$ cat src/rtl/rv32i_types.sv
// Shared RV32I types plus the fetch-stage additions: FSM state encoding,
// the canonical NOP and a 32-bit modulo PC increment helper.
package rv32i_types;

  typedef logic [31:0] rv32i_word;
  typedef logic [6:0]  rv32i_opcode;
  typedef logic [4:0]  rv32i_reg;

  typedef enum logic [1:0] {
    BOOT   = 2'd0,
    FETCH  = 2'd1,
    FULL   = 2'd2,
    SQUASH = 2'd3
  } fetch_state_t;

  // addi x0, x0, 0
  localparam rv32i_word NOP_INSTR = 32'h00000013;

  // Sequential PC; wraps naturally at 2^32.
  function automatic rv32i_word pc_next(input rv32i_word pc);
    return pc + 32'd4;
  endfunction

endpackage

$ cat src/rtl/fetch_buffer.sv
// IF/ID register plus one skid entry, behaving as a 2-entry in-order queue.
// The head is what ID sees; the skid catches a response that arrives while
// ID is stalled. A flush empties both and parks a NOP in the head.
module fetch_buffer
  import rv32i_types::*;
(
  input  logic      clk,
  input  logic      rst,
  input  logic      push,
  input  rv32i_word push_pc,
  input  rv32i_word push_ir,
  input  logic      pop,
  input  logic      flush,
  output logic      head_valid,
  output rv32i_word head_pc,
  output rv32i_word head_ir,
  output logic      full
);

  logic      skid_valid;
  rv32i_word skid_pc;
  rv32i_word skid_ir;

  assign full = skid_valid;

  // Queue update: flush beats everything, otherwise the head advances from
  // the skid first (program order) and a new push lands behind it.
  always_ff @(posedge clk or posedge rst) begin
    if (rst) begin
      head_valid <= 1'b0;
      head_pc    <= 32'h00000000;
      head_ir    <= NOP_INSTR;
      skid_valid <= 1'b0;
      skid_pc    <= 32'h00000000;
      skid_ir    <= NOP_INSTR;
    end else if (flush) begin
      head_valid <= 1'b0;
      head_ir    <= NOP_INSTR;
      skid_valid <= 1'b0;
      skid_ir    <= NOP_INSTR;
    end else if (!head_valid || pop) begin
      if (skid_valid) begin
        head_valid <= 1'b1;
        head_pc    <= skid_pc;
        head_ir    <= skid_ir;
        skid_valid <= push;
        if (push) begin
          skid_pc <= push_pc;
          skid_ir <= push_ir;
        end
      end else if (push) begin
        head_valid <= 1'b1;
        head_pc    <= push_pc;
        head_ir    <= push_ir;
      end else begin
        head_valid <= 1'b0;
      end
    end else if (push) begin
      skid_valid <= 1'b1;
      skid_pc    <= push_pc;
      skid_ir    <= push_ir;
    end
  end

endmodule

$ cat src/rtl/fetch_unit.sv
// RV32I instruction-fetch stage: owns the PC, runs the cache read/resp
// handshake, absorbs ID stalls through fetch_buffer and handles EX
// redirects, including squashing a request that is already in flight.
module fetch_unit
  import rv32i_types::*;
#(
  parameter rv32i_word RESET_PC = 32'h00000060
) (
  input  logic        clk,
  input  logic        rst,
  output logic        i_read,
  output rv32i_word   i_addr,
  input  logic        i_resp,
  input  rv32i_word   i_rdata,
  input  logic        stall_id,
  input  logic        redirect,
  input  rv32i_word   redirect_pc,
  output logic        id_valid,
  output rv32i_word   id_pc,
  output rv32i_word   id_ir,
  output rv32i_opcode id_opcode,
  output logic [2:0]  id_funct3,
  output logic [6:0]  id_funct7,
  output rv32i_reg    id_rs1,
  output rv32i_reg    id_rs2,
  output rv32i_reg    id_rd
);

  fetch_state_t state;
  rv32i_word    pc;
  rv32i_word    pend_pc;
  logic         fb_full;
  logic         accept;

  // Only a response to a live (non-squashed, non-redirected) request is kept.
  assign accept = (state == FETCH) && i_resp && !redirect;

  // pc only moves when no request is outstanding, so it doubles as i_addr.
  assign i_addr = pc;

  fetch_buffer u_buf (
    .clk        (clk),
    .rst        (rst),
    .push       (accept),
    .push_pc    (pc),
    .push_ir    (i_rdata),
    .pop        (!stall_id),
    .flush      (redirect),
    .head_valid (id_valid),
    .head_pc    (id_pc),
    .head_ir    (id_ir),
    .full       (fb_full)
  );

  // Fetch FSM with registered i_read; redirect takes priority over stalls.
  always_ff @(posedge clk or posedge rst) begin
    if (rst) begin
      state   <= BOOT;
      pc      <= RESET_PC;
      pend_pc <= RESET_PC;
      i_read  <= 1'b0;
    end else if (redirect) begin
      case (state)
        FETCH: begin
          if (i_resp) begin
            pc <= redirect_pc;
          end else begin
            pend_pc <= redirect_pc;
            state   <= SQUASH;
          end
          i_read <= 1'b1;
        end
        SQUASH: begin
          if (i_resp) begin
            pc    <= redirect_pc;
            state <= FETCH;
          end else begin
            pend_pc <= redirect_pc;
          end
          i_read <= 1'b1;
        end
        BOOT, FULL: begin
          pc     <= redirect_pc;
          state  <= FETCH;
          i_read <= 1'b1;
        end
        default: begin
          state  <= BOOT;
          i_read <= 1'b0;
        end
      endcase
    end else begin
      case (state)
        BOOT: begin
          state  <= FETCH;
          i_read <= 1'b1;
        end
        FETCH: begin
          if (i_resp) begin
            pc <= pc_next(pc);
            // Response parks in the skid and ID is still stalled: stop fetching.
            if (stall_id && (id_valid || fb_full)) begin
              state  <= FULL;
              i_read <= 1'b0;
            end
          end
        end
        FULL: begin
          if (!stall_id) begin
            state  <= FETCH;
            i_read <= 1'b1;
          end
        end
        SQUASH: begin
          if (i_resp) begin
            pc    <= pend_pc;
            state <= FETCH;
          end
        end
        default: begin
          state  <= BOOT;
          i_read <= 1'b0;
        end
      endcase
    end
  end

  assign id_opcode = id_ir[6:0];
  assign id_funct3 = id_ir[14:12];
  assign id_funct7 = id_ir[31:25];
  assign id_rs1    = id_ir[19:15];
  assign id_rs2    = id_ir[24:20];
  assign id_rd     = id_ir[11:7];

endmodule

$ cat config.mk
export PLATFORM = ihp-sg13g2
export DESIGN_NAME = fetch_unit
export DESIGN_NICKNAME = d
export VERILOG_FILES = /design/src/rtl/rv32i_types.sv /design/src/rtl/fetch_buffer.sv /design/src/rtl/fetch_unit.sv
export SDC_FILE = /design/constraint.sdc
export NUM_CORES = 1
export LEC_CHECK = 0
export BUFFER_PORTS_ARGS = -buffer_cell sg13g2_buf_2
export CELL_PAD_IN_SITES_DETAIL_PLACEMENT = 1
export CELL_PAD_IN_SITES_GLOBAL_PLACEMENT = 2
export CORE_ASPECT_RATIO = 0.5
export CORE_UTILIZATION = 40
export CTS_CLUSTER_DIAMETER = 30
export CTS_CLUSTER_SIZE = 8
export DETAILED_ROUTE_END_ITERATION = 7
export PLACE_DENSITY_LB_ADDON = 0.1
export SLEW_MARGIN = 30
export SYNTH_ARGS = -nofsm -noshare
export SYNTH_HDL_FRONTEND = slang
export SYNTH_SLANG_ARGS = --single-unit
$ cat constraint.sdc
create_clock -name clk -period 11.2 [get_ports clk]
set_input_delay 2.24 -clock clk [delete_from_list [all_inputs] [get_ports clk]]
set_output_delay 2.24 -clock clk [all_outputs]
set_load 0.02 [all_outputs]
Word-level counts from Yosys, hierarchy flattened --
Cells that the tools add are included.
Word-level totals: register bits after elaboration 197, input bits 69, word-level logic and storage cells 90
Operators by class: $add $sub $neg 1, eq/ne operators 11, multiplexer cells 41, bitwise logic cells 2, reductions and logical operators 25
Operator list (count):
- 32-bit two-way mux | 17
- 32-bit case mux with 2 select lines | 2
- 32-bit by 3-bit adder with 32-bit output, second input constant | 1
- 3-bit inequality test, second input constant | 5
- 1-bit two-way mux | 13
- 2-bit two-way mux | 6
- 4-bit AND reduction | 3
- 3-bit nonzero test | 3
- 2-bit case mux with 4 select lines | 1
- 3-bit by 2-bit inequality test with 1-bit output, second input constant | 2
- 2-bit case mux with 3 select lines | 1
- 3-bit AND reduction | 2
- 2-bit == test, second input constant | 2
- 2-bit AND reduction | 2
- 2-bit nonzero test | 2
- 4-bit nonzero test | 1
- 2-bit OR reduction | 2
- 4-bit OR reduction | 1
- 1-bit logical AND | 3
- 1-bit logical NOT | 3
- 1-bit case mux with 3 select lines | 1
- 2-bit by 1-bit == test with 1-bit output, second input constant | 1
- 2-bit logical NOT | 1
- 1-bit logical OR | 2
- other kinds (2) | 3

Depth between registers and ports, before layout --
Gate-level depths: netlist of the first run.
word-level depth 7, mapped depth 9, gate-level depth less buffers 5

Hierarchy --
Synthesis of the first run repeated with hierarchy kept, for this count alone.
Unflattened totals: cells, all modules 1013, area, all modules 18359.8 um2
By module, submodules not included:
- fetch_buffer | instances 1, cells each 546, area each 10970.6 um2
- fetch_unit | instances 1, cells each 467, area each 7389.2 um2

Worst setup path before layout of the first run --
No wires, ideal clock.
path type in2reg, from input redirect, to register pend_pc[2], setup time 0.122 ns, arrival 3.042 ns, data required time 11.078 ns, slack 8.036 ns, cell stages on the path 6, cell sequence buf_2 inv_1 or2_1 buf_2 buf_2 mux2_1
On the way: longest elaborated chain between the ends 1
RTL lines:
- start, declared | line fetch_unit.sv:16 | input logic redirect,
- 3-bit AND reduction (no source line)
- end signal, assigned | line fetch_unit.sv:68 | pend_pc <= redirect_pc;
- end signal, assigned | line fetch_unit.sv:78 | pend_pc <= redirect_pc;
- end, declared | line fetch_unit.sv:31 | rv32i_word pend_pc;
No other way between the ends. A chain may end at the register's enable or synchronous reset.

Final worst setup path of the first run --
from input i_resp, to register u_buf.head_pc[23]
On the way: longest elaborated chain between the ends 4
RTL lines:
- start, declared | line fetch_unit.sv:13 | input logic i_resp,
- 1-bit logical AND (2 in a row) | line fetch_unit.sv:36 | assign accept = (state == FETCH) && i_resp && !redirect;
- 2-bit nonzero test (no source line)
- 3-bit AND reduction (no source line)
- end signal, assigned | line fetch_buffer.sv:44 | head_pc <= skid_pc;
- end signal, assigned | line fetch_buffer.sv:53 | head_pc <= push_pc;
- end, declared | line fetch_buffer.sv:15 | output rv32i_word head_pc,
No other way between the ends.

==> reports/summary.txt, run 1 <==
Dominant cells by area after synthesis -> dfrbpq_1 (54%), a21oi_1 (6.5%), nand2_1 (6.4%)
Cell mode on critical path -> buf_1
Max Fclk -> 273 MHz
Crit path max fanout -> 8
Worst-Margin Slew -> 0.466 ns
Top-area cell type share of the netlist area -> 53.6%
Max Cap Violations -> 0
Initial core utilization -> 40.8%
Worst path cell trace -> buf_2 > nand3b_1 > a22oi_1 > nand2_1 > buf_1 > buf_1 > buf_1 > buf_1 > o21ai_1
DP HPWL -> 32.4 mm
Total power -> 0.00235 W
Drt initial violations -> 307
Via-per-instance ratio -> 6.08
Setup Buffers After CTS -> 0
Leakage power -> 1420 nW
Yosys cell types -> 30
Tmin final -> 3.66 ns
CTS tree -> built
CP arrival -> 3.83 ns
Skew-Pair Late Insertion Delay -> 0.30 ns
Hold_buf cts -> 0
Pin count of the biggest net entering global routing -> 17
Die W -> 335 um
Vias after detailed routing -> 8341
Failing checks -> fanout limit
Fin. max-slew vios -> 0
Layout area overhead -> 22.2%
Mapped cell area -> 0.0180 sq mm
DR pass1 iterations -> 4
Root buf cell -> buf_16
FF+latch area -> 0.00965 sq mm
TNS Setup -> 0 ns
Delay-heaviest family, CP -> buffers and inverters
Required time of the critical path -> 11.36 ns
Syn_nets -> 1178
CTS clock-pin slew for the worst setup and hold paths -> 0.02 ns
Remaining Overflow, GRT -> 0
Final Wtd Congestion -> 0.471
Power Density -> 107 mW/mm^2
Worst slew margin -> 81.4%
# setup viols final -> 0
Most frequent cells in the layout -> buf_2 (198), dfrbpq_1 (197), nand2_1 (160)
Crit path largest cell delay -> 0.35 ns
Reg2Reg Setup Slack -> 9.16 ns
RSZ-0062 raised after global routing -> no
Filler Cell Count -> 2925
N_taps -> 0
Clock Skews -> 0.0129 ns
PortBufs -> 198
Period utilization -> 32.7%
VDD IR max -> 0.00213 V
Seq cells post-synth -> 197
Cell taking the most area after synthesis -> dfrbpq_1
Endpoints failing hold -> 0
Row Count -> 39
WL final -> 41.6 mm
CP bufs+invs -> 5
Number of antenna violations at the first check in global routing -> 0
Post-synth top flop -> dfrbpq_1
CTS Buf Count -> 49
Die height -> 185 um
Kind of end point of the critical path -> register
Nets -> 1437
Max Buffers Root-to-Sink -> 3
Total track usage -> 8.87%
Post-cts resize count -> 0
Slowest stage cell, crit path -> a22oi_1
Share of cells above drive strength 1 -> 18.4%
WL per Instance -> 30.3 um
Global-route wire length before repair -> 65.0 mm
Remaining DRCs -> 0
Worst setup SP type -> input port
Gate Count Post-Synth -> 1109
DIE AREA -> 0.0620 sq mm
ANT cells -> 0
Vias in the first global route -> 9037
Remaining antenna violation count -> 0
Most common cell after layout, fill and taps aside -> buf_2
Number of synthesis warnings -> 1
Num ports -> 199
Classification of the worst-slack hold path -> reg2reg
Core ar. -> 0.0442 sq mm
Synthesized area per cell -> 16.2 sq um
H-tree lvl count -> 5
Max-fanout violation count -> 1
Outcome -> complete, but fails checks
Area of the multi-input gates -> 0.00713 sq mm
Sequential share of the synthesized area -> 53.6%
CP Class -> in2reg
Clock sink count -> 197
[power breakdown]
part           switching (W)  internal [W]  total (W)
Sequential         0.0000559       0.00111    0.00117
Combinational       0.000169      0.000116   0.000285
Clock               0.000257      0.000635   0.000893
Total               0.000481       0.00187    0.00235
[logic make-up after synthesis]
| group | synth area share (%) |
|---|---|
| and+or+nand+nor | 19.0 |
| AOI/OAI and AO/OA | 15.7 |
| DFF | 53.6 |
| muxes | 4.94 |
| buffers and inverters | 6.85 |
[path summary, 6_finish.rpt]
| path | start | cells after the start | to |
|---|---|---|---|
| setup / recovery | i_resp | 9 | u_buf.head_pc[23] |
| hold / removal | u_buf.head_pc[16] | 2 | u_buf.head_pc[16] |
| setup reg to reg | u_buf.full | 8 | u_buf.head_pc[23] |
| hold reg to reg | u_buf.head_pc[16] | 2 | u_buf.head_pc[16] |
| max in group asynchronous | rst | 7 | u_buf.skid_pc[14] |
| min in group asynchronous | rst | 2 | u_buf.skid_ir[23] |
[state kept, by name, summed over array words and instances (netlist names)]
signal	cells
state	2
pend_pc	32
i_read	1
u_buf.full	1
i_addr	32
u_buf.skid_ir	32
u_buf.head_pc	32
u_buf.head_valid	1
u_buf.head_ir	32
u_buf.skid_pc	32
[synth_stat cells (2+ instances only)]
| cell type | n |
|---|---|
| dfrbpq_1 | 197 |
| nor4_1 | 2 |
| nor2_2 | 2 |
| or3_1 | 2 |
| nand3b_1 | 2 |
| buf_2 | 31 |
| nor2_1 | 73 |
| or4_1 | 6 |
| a22oi_1 | 24 |
| nor3_2 | 2 |
| nand4_1 | 19 |
| and3_1 | 6 |
| nand2_1 | 160 |
| o21ai_1 | 118 |
| or2_1 | 4 |
| a221oi_1 | 9 |
| buf_4 | 6 |
| nor2b_1 | 22 |
| and2_1 | 73 |
| inv_1 | 28 |
| nor3_1 | 9 |
| buf_1 | 95 |
| nand3_1 | 20 |
| mux2_1 | 49 |
| nand2b_1 | 3 |
| a21oi_1 | 129 |
| a21o_1 | 15 |
[cell type report]
cell class | count | share of cell area, %
clock buffer | 49 | 10.1
clock inverter | 5 | 0.124
multi-input combinational | 751 | 32.4
timing repair buffer | 341 | 12.9
sequential | 197 | 43.8
inverter | 28 | 0.692
[layer usage]
metal   share of wire [%]  wire, um  up-vias  global-route usage (%)
Metal5                  0         0        -                       0
Metal2                 61     25200     3856                    24.3
Metal1                  -         -     4425                       -
Metal3                 38     16000       60                    12.4
Metal4               0.95       394        0                   0.162
[worst min-delay path, delay by kind of cell (launching register included)]
kind             cells  cell delay, ns
AND/OR/NAND/NOR      1            0.04
AO/OA/AOI/OAI        1            0.04
flip-flops           1            0.17
[stage by stage]
stage	cell area (sq um)	std cells	setup slack, ns	util [%]	hold WS [ns]
after floorplan	18000	1109	5.41	-	0.261
after global placement	19800	1317	7.30	44.8	0.273
after detailed placement	19800	1317	7.19	44.8	0.276
after CTS	22000	1371	7.52	49.9	0.282
after global routing	22000	1371	7.37	49.9	0.298
final	22000	1371	7.54	49.9	0.277
Note: power is estimated with default switching activity, not from simulation.
==> run 2: changes to the inputs <==
CORE_UTILIZATION = 37   (was 40)
clock period = 3.4 ns   (was 11.2 ns; I/O delays follow)
==> run 2 against run 1 <==
Against the previous run:
- first-iteration DRC count up 46%
- the run still ends with fanout limit unresolved
- non-clock buffer count up 4
- hold slack better by 0.0020 ns
- register-to-register slack worse by 7.7 ns
- cell area up 0.15%
- sequential power rose to 3.3 times the previous value
==> reports/summary.txt, run 2 (synthesis gave the netlist of run 1 again) <==
Sw Share -> 20.5% (about the same)
Seq pwr share -> 49.9% (was 49.8%)
Post-cts resize count -> 0 (unchanged)
VDD IR max -> 0.00569 V (was 0.00213 V)
Worst-Margin Slew -> 0.428 ns (was 0.466 ns)
Max Fclk -> 513 MHz
Classification of the worst-slack hold path -> reg2reg (unchanged)
CTS Buf Count -> 49 (unchanged)
Reg2Reg Setup Slack -> 1.45 ns (was 9.16 ns)
Period utilization -> 57.3%
CP arrival -> 2.13 ns (was 3.83 ns)
Setup Buffers After CTS -> 0 (unchanged)
RR Startpoint -> i_addr[2] (was u_buf.full)
RSZ-0062 raised after global routing -> no (unchanged)
Delay-heaviest family, CP -> simple AND/OR/NAND/NOR gates (was buffers and inverters)
Leakage power -> 1590 nW (was 1420 nW)
Kind of end point of the critical path -> register (unchanged)
FF+latch area -> 0.00965 sq mm (unchanged)
Worst slew margin -> 82.9% (was 81.4%)
N_taps -> 0 (unchanged)
Sw Pwr -> 0.00159 W (was 0.000481 W)
Die height -> 191 um (was 185 um)
Drt initial violations -> 448 (was 307)
Global-route wire length before repair -> 65.8 mm (was 65.0 mm)
CP bufs+invs -> 1 (was 5)
Die W -> 347 um (was 335 um)
Number of antenna violations at the first check in global routing -> 0 (unchanged)
Share of cells above drive strength 1 -> 18.5% (was 18.4%)
Clock sink count -> 197 (unchanged)
Fin. max-slew vios -> 0 (unchanged)
Slowest stage cell, crit path -> nand3_1 (was a22oi_1)
Critical path startpoint -> i_addr[2] (was i_resp)
Total power -> 0.00773 W (was 0.00235 W)
Remaining DRCs -> 0 (unchanged)
Num ports -> 199 (unchanged)
Cell mode on critical path -> nand3_1 (was buf_1)
Core ar. -> 0.0471 sq mm (was 0.0442 sq mm)
Failing checks -> fanout limit (unchanged)
Required time of the critical path -> 3.58 ns (was 11.36 ns)
Metal4 wire len -> 504 um (was 394 um)
Internal Pwr Total -> 0.00615 W (was 0.00187 W)
Power share of the clock group -> 38.0% (about the same)
Max-fanout violation count -> 1 (unchanged)
Skew-Pair Late Insertion Delay -> 0.30 ns (about the same)
Filler Cell Count -> 3176 (was 2925)
Metal2 WL -> 25.0 mm (was 25.2 mm)
Final Wtd Congestion -> 0.510 (was 0.471)
CTS clock-pin slew for the worst setup and hold paths -> 0.02 ns (about the same)
Crit path to -> i_addr[24] (was u_buf.head_pc[23])
H-tree lvl count -> 5 (unchanged)
Remaining Overflow, GRT -> 0 (unchanged)
Vias after detailed routing -> 8380 (was 8341)
Placed standard-cell area -> 0.0198 sq mm (about the same)
Area of the multi-input gates -> 0.00713 sq mm (unchanged)
Metal3 wire length -> 16.3 mm (was 16.0 mm)
Row Count -> 40 (was 39)
Most common cell after layout, fill and taps aside -> buf_2 (unchanged)
Crit path max fanout -> 8 (unchanged)
CTS tree -> built (unchanged)
Layout area overhead -> 22.4% (was 22.2%)
Final instance area -> 0.0220 sq mm (about the same)
Via-per-instance ratio -> 6.09 (was 6.08)
WL per Instance -> 30.4 um (was 30.3 um)
R2R Path End -> i_addr[24] (was u_buf.head_pc[23])
Root buf cell -> buf_16 (unchanged)
Max Buffers Root-to-Sink -> 3 (unchanged)
Initial core utilization -> 38.2% (was 40.8%)
Total track usage -> 8.38% (was 8.87%)
DR pass1 iterations -> 6 (was 4)
Most frequent cells in the layout -> buf_2 (199), dfrbpq_1 (197), nand2_1 (160) (was buf_2 (198), dfrbpq_1 (197), nand2_1 (160))
Crit path largest cell delay -> 0.41 ns (was 0.35 ns)
CP Class -> reg2reg (was in2reg)
WL final -> 41.9 mm (was 41.6 mm)
Comb power frac -> 12.1% (about the same)
ANT cells -> 0 (unchanged)
DIE AREA -> 0.0663 sq mm (was 0.0620 sq mm)
Hold Crit Start -> u_buf.head_pc[19] (was u_buf.head_pc[16])
Worst path cell trace -> nand3_1 > nor3_2 > nand3_1 > buf_1 > o21ai_1 > a21o_1 (was buf_2 > nand3b_1 > a22oi_1 > nand2_1 > buf_1 > buf_1 > buf_1 > buf_1 > o21ai_1)
Hold_buf cts -> 0 (unchanged)
Worst reg-to-reg path cell count -> 6 (was 8)
WP depth -> 6 (was 9)
PortBufs -> 198 (unchanged)
Clock Skews -> 0.00908 ns (was 0.0129 ns)
TNS Setup -> 0 ns (unchanged)
Remaining antenna violation count -> 0 (unchanged)
Pin count of the biggest net entering global routing -> 17 (unchanged)
Worst setup SP type -> register (was input port)
Nets -> 1441 (was 1437)
DP HPWL -> 32.9 mm (was 32.4 mm)
Power Density -> 351 mW/mm^2 (was 107 mW/mm^2)
Endpoints failing hold -> 0 (unchanged)
Tmin final -> 1.95 ns
Vias in the first global route -> 9116 (was 9037)
Outcome -> complete, but fails checks (unchanged)
# setup viols final -> 0 (unchanged)
Max Cap Violations -> 0 (unchanged)
run 2: cell count changes in the layout (fill, tap and decap cells not counted), sizes merged:
cell	change
buf	+4
run 2: layer usage:
metal / vias up / share of wire [%] / global-route usage [%]
Metal5: - / 0 / 0
Metal1: 4433 / - / -
Metal3: 78 / 39 / 11.9
Metal4: 0 / 1.2 / 0.00653
Metal2: 3869 / 60 / 22.9
run 2: worst min-delay path by stage:
stage,endpoint,cells past startpoint
4_1_cts,u_buf.skid_pc[14],2
5_1_grt,u_buf.head_pc[0],2
6_report,u_buf.head_pc[19],2
2_1_floorplan,u_buf.skid_pc[13],2
3_5_place_dp,u_buf.head_pc[19],2
3_3_place_gp,pend_pc[1],2
run 2: tightest hold or removal path, stage by stage (launching register included):
cell	delay, ns
dfrbpq_1	0.17
nand2_1	0.04
o21ai_1	0.04
run 2: area by class of cell:
class                           instances  share of cell area, %
Clock buffer                           49                   10.1
Clock inverter                          5                  0.123
Inverter                               28                  0.700
Multi-Input combinational cell        751                   32.3
Sequential cell                       197                   43.8
Timing Repair Buffer                  345                   13.0
run 2: metrics by stage:
step / utilization [%] / setup slack (ns) / hold slack, ns / std cells
2_1_floorplan: - / 0.816 / 0.261 / 1109
3_3_place_gp: 42.0 / 1.21 / 0.273 / 1321
3_5_place_dp: 42.0 / 1.14 / 0.276 / 1321
4_1_cts: 46.8 / 1.43 / 0.283 / 1375
5_1_grt: 46.8 / 1.24 / 0.290 / 1375
6_report: 46.8 / 1.45 / 0.279 / 1375
run 2: power groups by stage:
stage,clock [W],combinational [W],sequential [W]
floorplan,0,0.000510,0.00393
global placement,0,0.000939,0.00387
detailed placement,0,0.000956,0.00389
CTS,0.00297,0.000961,0.00387
global route,0.00308,0.00104,0.00390
finish,0.00294,0.000935,0.00386
==> run 3: changes to the inputs <==
clock period = 1.97 ns   (was 3.4 ns; I/O delays follow)
==> run 3 against run 2 <==
Against the previous run:
- setup slack worse by 1.2 ns
- clock power is 72% higher
- fmax is 14% higher
- critical path type unchanged
- the run still ends with fanout limit unresolved
- sequential cell count stayed put
==> reports/summary.txt, run 3 (synthesis gave the netlist of run 1 again) <==
Number of antenna violations at the first check in global routing -> 0 (unchanged)
Hold Crit Start -> redirect_pc[5] (was u_buf.head_pc[19])
N_taps -> 0 (unchanged)
Core Util, Final -> 47.2% (was 46.8%)
Failing checks -> fanout limit (unchanged)
Worst path cell trace -> nand4_1 > nor4_1 > nand4_1 > mux2_1 > a221oi_1 (was nand3_1 > nor3_2 > nand3_1 > buf_1 > o21ai_1 > a21o_1)
Max Cap Violations -> 0 (unchanged)
Period utilization -> 87.0% (was 57.3%)
# setup viols final -> 0 (unchanged)
Slowest stage cell, crit path -> nor4_1 (was nand3_1)
Number of cells on the worst hold path -> 2 (unchanged)
RSZ-0062 raised after global routing -> no (unchanged)
Worst reg-to-reg path cell count -> 5 (was 6)
Max Fclk -> 583 MHz (was 513 MHz)
Pin count of the biggest net entering global routing -> 17 (unchanged)
DR pass1 iterations -> 4 (was 6)
CTS tree -> built (unchanged)
Global-route wire length before repair -> 66.6 mm (was 65.8 mm)
R2R Path End -> i_addr[31] (was i_addr[24])
Sw Pwr -> 0.00274 W (was 0.00159 W)
Reg2Reg Setup Slack -> 0.26 ns (was 1.45 ns)
Endpoints failing hold -> 0 (unchanged)
Final instance area -> 0.0222 sq mm (was 0.0220 sq mm)
Fin. max-slew vios -> 0 (unchanged)
Cell mode on critical path -> nand4_1 (was nand3_1)
Hold_ws -> 0.269 ns (was 0.279 ns)
Post-cts resize count -> 0 (unchanged)
CP bufs+invs -> 0 (was 1)
Clock sink count -> 197 (unchanged)
Share of cells above drive strength 1 -> 19.1% (was 18.5%)
Power Density -> 601 mW/mm^2 (was 351 mW/mm^2)
DP HPWL -> 33.7 mm (was 32.9 mm)
Via-per-instance ratio -> 6.05 (was 6.09)
Post-Layout Cell Count -> 1395 (was 1375)
Most frequent cells in the layout -> buf_2 (208), dfrbpq_1 (197), nand2_1 (160) (was buf_2 (199), dfrbpq_1 (197), nand2_1 (160))
Worst slew margin -> 81.7% (was 82.9%)
DP Cell Count -> 1341 (was 1321)
Tmin final -> 1.71 ns (was 1.95 ns)
Comb power frac -> 12.4% (was 12.1%)
Die W -> 347 um (unchanged)
Nets -> 1461 (was 1441)
Clock Skews -> 0.00595 ns (was 0.00908 ns)
Max-fanout violation count -> 1 (unchanged)
Crit path largest cell delay -> 0.47 ns (was 0.41 ns)
Vias in the first global route -> 9132 (was 9116)
PortBufs -> 198 (unchanged)
Core ar. -> 0.0471 sq mm (unchanged)
Max Buffers Root-to-Sink -> 3 (unchanged)
WL per Instance -> 30.6 um (was 30.4 um)
Outcome -> complete, but fails checks (unchanged)
Power share of the clock group -> 37.9% (was 38.0%)
Required time of the critical path -> 2.11 ns (was 3.58 ns)
Kind of end point of the critical path -> register (unchanged)
CTS clock-pin slew for the worst setup and hold paths -> 0.02 ns (about the same)
CP arrival -> 1.86 ns (was 2.13 ns)
Worst-Margin Slew -> 0.460 ns (was 0.428 ns)
RR Startpoint -> i_addr[21] (was i_addr[2])
Setup Buffers After CTS -> 0 (unchanged)
Skew-Pair Late Insertion Delay -> 0.30 ns (about the same)
Internal Pwr Total -> 0.0106 W (was 0.00615 W)
Classification of the worst-slack hold path -> in2reg (was reg2reg)
Initial core utilization -> 38.2% (unchanged)
Hold_buf cts -> 0 (unchanged)
WL final -> 42.7 mm (was 41.9 mm)
CTS Buf Count -> 49 (unchanged)
Num ports -> 199 (unchanged)
Layout area overhead -> 23.4% (was 22.4%)
VDD IR max -> 0.00642 V (was 0.00569 V)
Final Wtd Congestion -> 0.502 (was 0.510)
Die height -> 191 um (unchanged)
Leakage power -> 1590 nW (about the same)
Root buf cell -> buf_16 (unchanged)
CP Class -> reg2reg (unchanged)
Placed standard-cell area -> 0.0200 sq mm (was 0.0198 sq mm)
Remaining Overflow, GRT -> 0 (unchanged)
Crit path max fanout -> 6 (was 8)
Remaining antenna violation count -> 0 (unchanged)
DIE AREA -> 0.0663 sq mm (unchanged)
Drt initial violations -> 326 (was 448)
Total track usage -> 8.51% (was 8.38%)
Row Count -> 40 (unchanged)
Hold path endpoint -> pend_pc[5] (was u_buf.head_pc[19])
Vias after detailed routing -> 8443 (was 8380)
H-tree lvl count -> 5 (unchanged)
Remaining DRCs -> 0 (unchanged)
Most common cell after layout, fill and taps aside -> buf_2 (unchanged)
TNS Setup -> 0 ns (unchanged)
Delay-heaviest family, CP -> simple AND/OR/NAND/NOR gates (unchanged)
Sw Share -> 20.5% (about the same)
ANT cells -> 0 (unchanged)
Seq pwr share -> 49.7% (was 49.9%)
Worst setup SP type -> register (unchanged)
==> run 3: worst max-delay path by stage <==
stage	end	slack [ns]	depth (start not counted)	start
finish	i_addr[31]	0.26	5	i_addr[21]
global route	i_addr[31]	0.12	5	i_addr[21]
CTS	i_addr[31]	0.30	5	i_addr[21]
detailed placement	u_buf.head_pc[5]	0.28	7	i_resp
global placement	i_addr[22]	0.34	9	redirect
floorplan	i_addr[0]	0.50	1	rst
==> run 3: cell type report <==
| type | count | area [sq um] |
|---|---|---|
| Clock buffer | 49 | 2220 |
| Sequential cell | 197 | 9650 |
| Multi-Input combinational cell | 751 | 7130 |
| Fill cell | 3165 | 24900 |
| Clock inverter | 5 | 27.2 |
| Timing Repair Buffer | 365 | 3050 |
| Inverter | 28 | 158 |
==> run 3: worst register-to-register path, stage delays in order (launching register included) <==
cell and delay [ns]:
dfrbpq_1 0.25, nand4_1 0.31, nor4_1 0.47, nand4_1 0.27, mux2_1 0.17, a221oi_1 0.09
==> run 3: through the flow <==
| stage | power (W) | worst slack (ns) |
|---|---|---|
| 3_5_place_dp | 0.00838 | 0.282 |
| 3_3_place_gp | 0.00833 | 0.344 |
| 2_1_floorplan | 0.00765 | 0.504 |
| 6_report | 0.0134 | 0.256 |
| 4_1_cts | 0.0135 | 0.305 |
| 5_1_grt | 0.0139 | 0.123 |
==> run 3: power groups by stage <==
stage,Sequential [W],Combinational [W],Clock [W]
after floorplan,0.00677,0.000881,0
after global placement,0.00667,0.00166,0
after detailed placement,0.00668,0.00170,0
after CTS,0.00665,0.00170,0.00512
after global routing,0.00671,0.00186,0.00529
final,0.00664,0.00166,0.00506
==> run 3: per-layer routing <==
metal	vias up	global-route usage, %	wire, um
Metal2	3896	23.3	25900
Metal4	2	0.0392	333
Metal3	72	12.0	16400
Metal1	4473	-	-
Metal5	-	0	14
